**src/rtl/rms_window_feeder.sv**
```systemverilog
// rms_window_feeder: squares a signed sample stream, sums 2**LOG_N squares
// per window and emits the rounded mean-of-squares as a one-cycle
// radicand/start pair for a downstream pipelined square-root core.
module rms_window_feeder #(
    parameter int DATA_BITS  = 8,
    parameter int LOG_N      = 2,
    parameter int INPUT_BITS = 16,
    localparam int FILL_W    = (LOG_N == 0) ? 1 : LOG_N
) (
    input  logic                  clk,
    input  logic                  rst,
    input  logic                  in_valid,
    input  logic [DATA_BITS-1:0]  in_data,
    input  logic                  clear,
    output logic                  start,
    output logic [INPUT_BITS-1:0] radicand,
    output logic [FILL_W-1:0]     fill
);

    localparam int SQ_W  = 2 * DATA_BITS;
    localparam int ACC_W = SQ_W + LOG_N;
    localparam int N     = 1 << LOG_N;

    // Half of the window length gives round-half-up; zero for single-sample windows.
    localparam logic [ACC_W-1:0]  ROUND     = ACC_W'(N >> 1);
    localparam logic [FILL_W-1:0] LAST_FILL = FILL_W'(N - 1);

    logic signed [SQ_W-1:0] din_ext;
    logic signed [SQ_W-1:0] prod;
    logic [SQ_W-1:0]        sq;
    logic                   sq_v;
    logic                   sq_last;
    logic [ACC_W-1:0]       acc;
    logic [ACC_W-1:0]       sum_last;
    logic [SQ_W-1:0]        mean;

    // Signed square and the rounded window total when the last square arrives.
    always_comb begin
        din_ext  = SQ_W'($signed(in_data));
        prod     = din_ext * din_ext;
        sum_last = acc + ACC_W'(sq) + ROUND;
        mean     = sum_last[ACC_W-1:LOG_N];
    end

    // Stage 1: register the square, tag the window's last sample, advance fill.
    always_ff @(posedge clk) begin
        if (rst) begin
            sq      <= '0;
            sq_v    <= 1'b0;
            sq_last <= 1'b0;
            fill    <= '0;
        end else if (clear) begin
            sq_v    <= 1'b0;
            sq_last <= 1'b0;
            fill    <= '0;
        end else if (in_valid) begin
            sq      <= prod;
            sq_v    <= 1'b1;
            sq_last <= (fill == LAST_FILL);
            fill    <= (fill == LAST_FILL) ? '0 : fill + 1'b1;
        end else begin
            sq_v    <= 1'b0;
        end
    end

    // Stage 2: accumulate squares; on the last one emit the mean and restart.
    always_ff @(posedge clk) begin
        if (rst) begin
            acc      <= '0;
            start    <= 1'b0;
            radicand <= '0;
        end else if (clear) begin
            acc      <= '0;
            start    <= 1'b0;
        end else begin
            start <= 1'b0;
            if (sq_v) begin
                if (sq_last) begin
                    radicand <= INPUT_BITS'(mean);
                    acc      <= '0;
                    start    <= 1'b1;
                end else begin
                    acc <= acc + ACC_W'(sq);
                end
            end
        end
    end

endmodule
```
**config.mk**
```make
export PLATFORM = ihp-sg13g2
export DESIGN_NAME = rms_window_feeder
export DESIGN_NICKNAME = d
export VERILOG_FILES = /design/src/rtl/rms_window_feeder.sv
export SDC_FILE = /design/constraint.sdc
export NUM_CORES = 1
export LEC_CHECK = 0
export BUFFER_PORTS_ARGS = -buffer_cell sg13g2_buf_2
export CAP_MARGIN = 10
export CORE_MARGIN = 30
export CORE_UTILIZATION = 56
export CTS_CLUSTER_SIZE = 5
export DETAILED_ROUTE_END_ITERATION = 8
export PLACE_DENSITY = 0.74
export SLEW_MARGIN = 25
export SYNTH_ARGS = -nofsm -noshare
export SYNTH_HDL_FRONTEND = slang
export SYNTH_SLANG_ARGS = --single-unit
```
**constraint.sdc**
```tcl
create_clock -name clk -period 2.8 [get_ports clk]
set_clock_uncertainty 0.2 [all_clocks]
set_input_delay 0 -clock clk [delete_from_list [all_inputs] [get_ports clk]]
set_output_delay 0 -clock clk [all_outputs]
set_load 0.005 [all_outputs]
```
After elaboration in Yosys (flattened, before gate mapping)
Cells that the tools add are included.

Register bits after elaboration: 55. Output and inout bits: 19. Input bits: 12.

Add/subtract/negate cells: 3. Equality and inequality tests: 1. $mul: 1. Mux-type cells: 4. Bitwise gates (word level): 2. Reductions and logical operators: 4.

Operators with widths (number): 18-bit by 16-bit adder with 18-bit output (1); 18-bit by 2-bit adder with 18-bit output, second input constant (1); 18-bit two-way mux (1); 8-bit by 8-bit multiplier with 16-bit output (1); 3-bit AND reduction (1); 3-bit OR reduction (1); 2-bit by 1-bit adder with 2-bit output, second input constant (1); 2-bit equality test, second input constant (1); 1-bit two-way mux (2); 2-bit two-way mux (1); 1-bit NOT (2); 2-bit AND reduction (1); 2-bit OR reduction (1).

Depth between registers and ports, before layout
Depth after elaboration: 2. Gate-level depth with buffers: 15. Mapped depth without buffers: 11.

Worst setup path after synthesis
Ideal clock, no wire load.

Path type: register to register. From: register sq[2]. To: register radicand[15]. Data arrival time: 2028 ps. Setup time: 138 ps. Stages on the path, launching flop included: 13. Slack: 434 ps. Cells stage by stage: dfrbpq_1 or2_1 a221oi_1 o21ai_1 buf_4 o21ai_1 nand4_1 a21o_1 a221oi_1 nand4_1 o21ai_1 mux2_1 a221oi_1.

Longest elaborated chain between the ends: 2.

RTL lines: start: declaration (RTL line 30) `logic [SQ_W-1:0] sq;`; start signal: assignment (RTL line 57) `sq <= prod;`; 18-bit by 16-bit adder with 18-bit output (RTL line 41) `sum_last = acc + ACC_W'(sq) + ROUND;`; 18-bit by 2-bit adder with 18-bit output (RTL line 41); end signal: assignment (RTL line 79) `radicand <= INPUT_BITS'(mean);`; end: declaration (RTL line 16) `output logic [INPUT_BITS-1:0] radicand,`.

Every way passes these cells. A chain may end at the register's enable or synchronous reset.

Final worst setup path
From: input in_data[0]. To: register sq[13].

Longest elaborated chain between the ends: 1.

RTL lines: start: declaration (RTL line 13) `input logic [DATA_BITS-1:0] in_data,`; 8-bit by 8-bit multiplier with 16-bit output (RTL line 40) `prod = din_ext * din_ext;`.

Every way passes these cells.

==> results.md <==
- Setup CP Type: in -> reg
- Critical Path AT: 2.57 ns
- Nets: 951
- Rows: 36
- Initial DRT Pass Iterations: 4
- Top Ports: 31
- Vias in the first global route: 5578
- Post-Syn Area: about 11000 µm²
- Global-route usage over all layers: 6.96%
- Worst-path clk slew: ~0.05 ns
- Slew Viols, Final: 0
- Routed Metal2 length: 11.0 mm
- Setup crit end kind: register
- Non-Filler Instances: 940
- Synth area leader: dfrbpq_1
- CTS resizes: 0
- Metal4 routed WL: 1.25 mm
- Average cell area after synthesis: 12.4 µm²
- DP HPWL: 16.7 mm
- Startpoint types: primary input
- Routed len/inst: 21.6 µm
- Hold path cells: 4
- Critical path required time: 2.72 ns
- Uppermost layer routed: Metal5
- Antenna violations before repair: 0
- Final RePlAce weighted congestion: 0.500
- N_taps: 0
- Period utilization: 94.6%
- Setup_tns: 0 ns
- First-pass GRT wire length: 33.3 mm
- Final core utilization: 59.2%
- ANT nets after route: 0
- Maxcap violations: 0
- Largest net degree at the start of global routing: 9
- Sequential share of the synthesized area: 24.7%
- Synth area leaders: dfrbpq_1, nor2_1, xnor2_1
- Max FO, Critical Path: 7
- # port buffers: 30
- Gr ovfl total: 0
- Synth cell types: 36
- Die W: 197 µm
- Final Critical Period: ~2.6 ns
- TritonCTS clock tree: built
- Metal3 wire length: 8.06 mm
- Worst slew pin tran: ~0.35 ns
- Pins over their fanout limit: 0
- Initial core utilization: 56.5%
- Reg2Reg Depth: 12
- RSZ-0062 raised after global routing: false
- Via count: 5975
- Leakage dissipation: between 500 and 600 nW
- FF+latch count, synth: 53
- Clock sinks: 53
- VDD IR-drop max: 0.00479 V
- DRC errors left: 0
- Fin. Hold Viols: 0
- Height of the die: 197 µm
- Clock latency on the worst-skew pair: 0.25 ns
- Slew Limit Headroom: approximately 86%
- Status: completed
- # setup viols final: 0
- Gate Count Post-Synth: 847
- Number of antenna diodes: 0
- Clock Path Buffers: 2
- H-tree depth: 3
- Core ar.: 18600 µm²
- Max Freq: 378 MHz
- Share of cells above drive strength 1: ~5.2%
- Die ar.: ~40000 µm²
- Root Buffer: buf_4
- P&R area growth vs syn: 4.74%
- Via density: 6.36
- Pwr Density: approximately 170 nW/µm²
- Initial DRC Count: 409
- Hold Crit Class: in -> reg
- Warnings from Yosys: 1
- Placed Cells: 917
- Synth top area share: 24.7%
- CTS Buf Count: 9
- Routed WL: between 20 and 25 mm
## cell families after synthesis
logic type / after synthesis / share of synthesized area [%]
simple gates: 385 / 31.6
compound gates: 213 / 20.5
buf+inv: 101 / 9.69
xor+xnor: 79 / 10.9
flops: 53 / 24.7
mux: 15 / 2.60
other cells: 1 / 0.0690
## registers in the layout, summed over array words and instances, names as in the netlist
name / flops
sq_v: 1
radicand: 16
sq: 14
fill: 2
acc: 18
start: 1
sq_last: 1
## synth_stat cells
master and instances:
a21o_1 17, a21oi_1 70, a21oi_2 1, a221oi_1 18, a22oi_1 32, and2_1 22
and3_1 16, and4_1 2, buf_1 40, buf_2 11, buf_4 9, buf_8 15
dfrbpq_1 53, inv_1 24, inv_2 2, mux2_1 14, mux2_2 1, nand2_1 76
nand2b_1 24, nand3_1 28, nand3b_1 5, nand4_1 10, nor2_1 119, nor2b_1 19
nor3_1 34, nor4_1 3, nor4_2 2, o21ai_1 75, or2_1 13, or2_2 1
or3_1 7, or3_2 1, or4_1 3, tiehi 1, xnor2_1 49, xor2_1 30
## final cells by class
cell class | count | area, µm²
inverters | 26 | 145
clock buffers | 9 | 131
tie cells | 53 | 385
multi-input cells | 692 | 6900
fillers | 1069 | 7590
clock inverters | 3 | 16.3
flip-flops and latches | 53 | 2600
repair buffers | 104 | 849
## repair_timing
item,4_1_cts,5_1_grt
setup buffers,0,7
hold endpoints to repair,25,0
endpoints found under the setup margin,0,5
hold buffers,4,0
## cell usage in the layout (no fill, tap or decap), types with 18 or more instances in the layout
cell | synthesis | layout
a21oi_1 | 70 | 70
a221oi_1 | 18 | 18
a22oi_1 | 32 | 32
and2_1 | 22 | 22
buf_1 | 40 | 68
buf_2 | 11 | 32
dfrbpq_1 | 53 | 53
inv_1 | 24 | 27
nand2_1 | 76 | 76
nand2b_1 | 24 | 24
nand3_1 | 28 | 28
nor2_1 | 119 | 119
nor2b_1 | 19 | 19
nor3_1 | 34 | 34
o21ai_1 | 75 | 75
tiehi | 1 | 53
xnor2_1 | 49 | 49
xor2_1 | 30 | 30
## report_power, final
group	switching (mW)	internal, mW
clock network	0.163	0.122
registers	0.0168	1.04
logic	0.312	0.213
total	0.492	1.38
## worst max-delay path, stage by stage
cell	delay, ns
dlygate4sd3_1	0.36
buf_2	0.10
buf_1	0.14
nand3b_1	0.13
o21ai_1	0.23
inv_1	0.07
a221oi_1	0.23
xor2_1	0.28
xnor2_1	0.27
a221oi_1	0.14
or2_1	0.17
a221oi_1	0.19
or3_1	0.13
and4_1	0.14
## through the flow
| step | cell area (µm²) | hold slack, ns | total power, mW | worst slack [ns] |
|---|---|---|---|---|
| 2_1_floorplan | 10900 | -0.135 | 1.50 | 0.434 |
| 3_3_place_gp | 10800 | -0.0218 | 1.57 | 0.271 |
| 3_5_place_dp | 10800 | -0.0199 | 1.59 | 0.177 |
| 4_1_cts | 11000 | 0.00335 | 1.88 | 0.160 |
| 5_1_grt | 11000 | 0.0144 | 1.97 | 0.00432 |
| 6_report | 11000 | 0.0257 | 1.87 | 0.151 |
## path summary, 6_finish.rpt
check | from | to | slack, ns
worst max-delay path | in_data[0] | sq[13]$_SDFFE_PP0P_ | 0.15
worst min-delay path | in_data[1] | sq[5]$_SDFFE_PP0P_ | 0.03
worst max register to register | acc[2]$_SDFFE_PP0P_ | radicand[15]$_SDFFE_PP0P_ | 0.25
worst min register to register | radicand[4]$_SDFFE_PP0P_ | radicand[4]$_SDFFE_PP0P_ | 0.10
## per-layer routing
layer / track usage [%] / up-vias
Metal1: - / 3075
Metal2: 19.2 / 2695
Metal3: 9.60 / 203
Metal4: 0.159 / 2
Metal5: 0 / -
No activity file was read; power rests on OpenSTA's default activity.
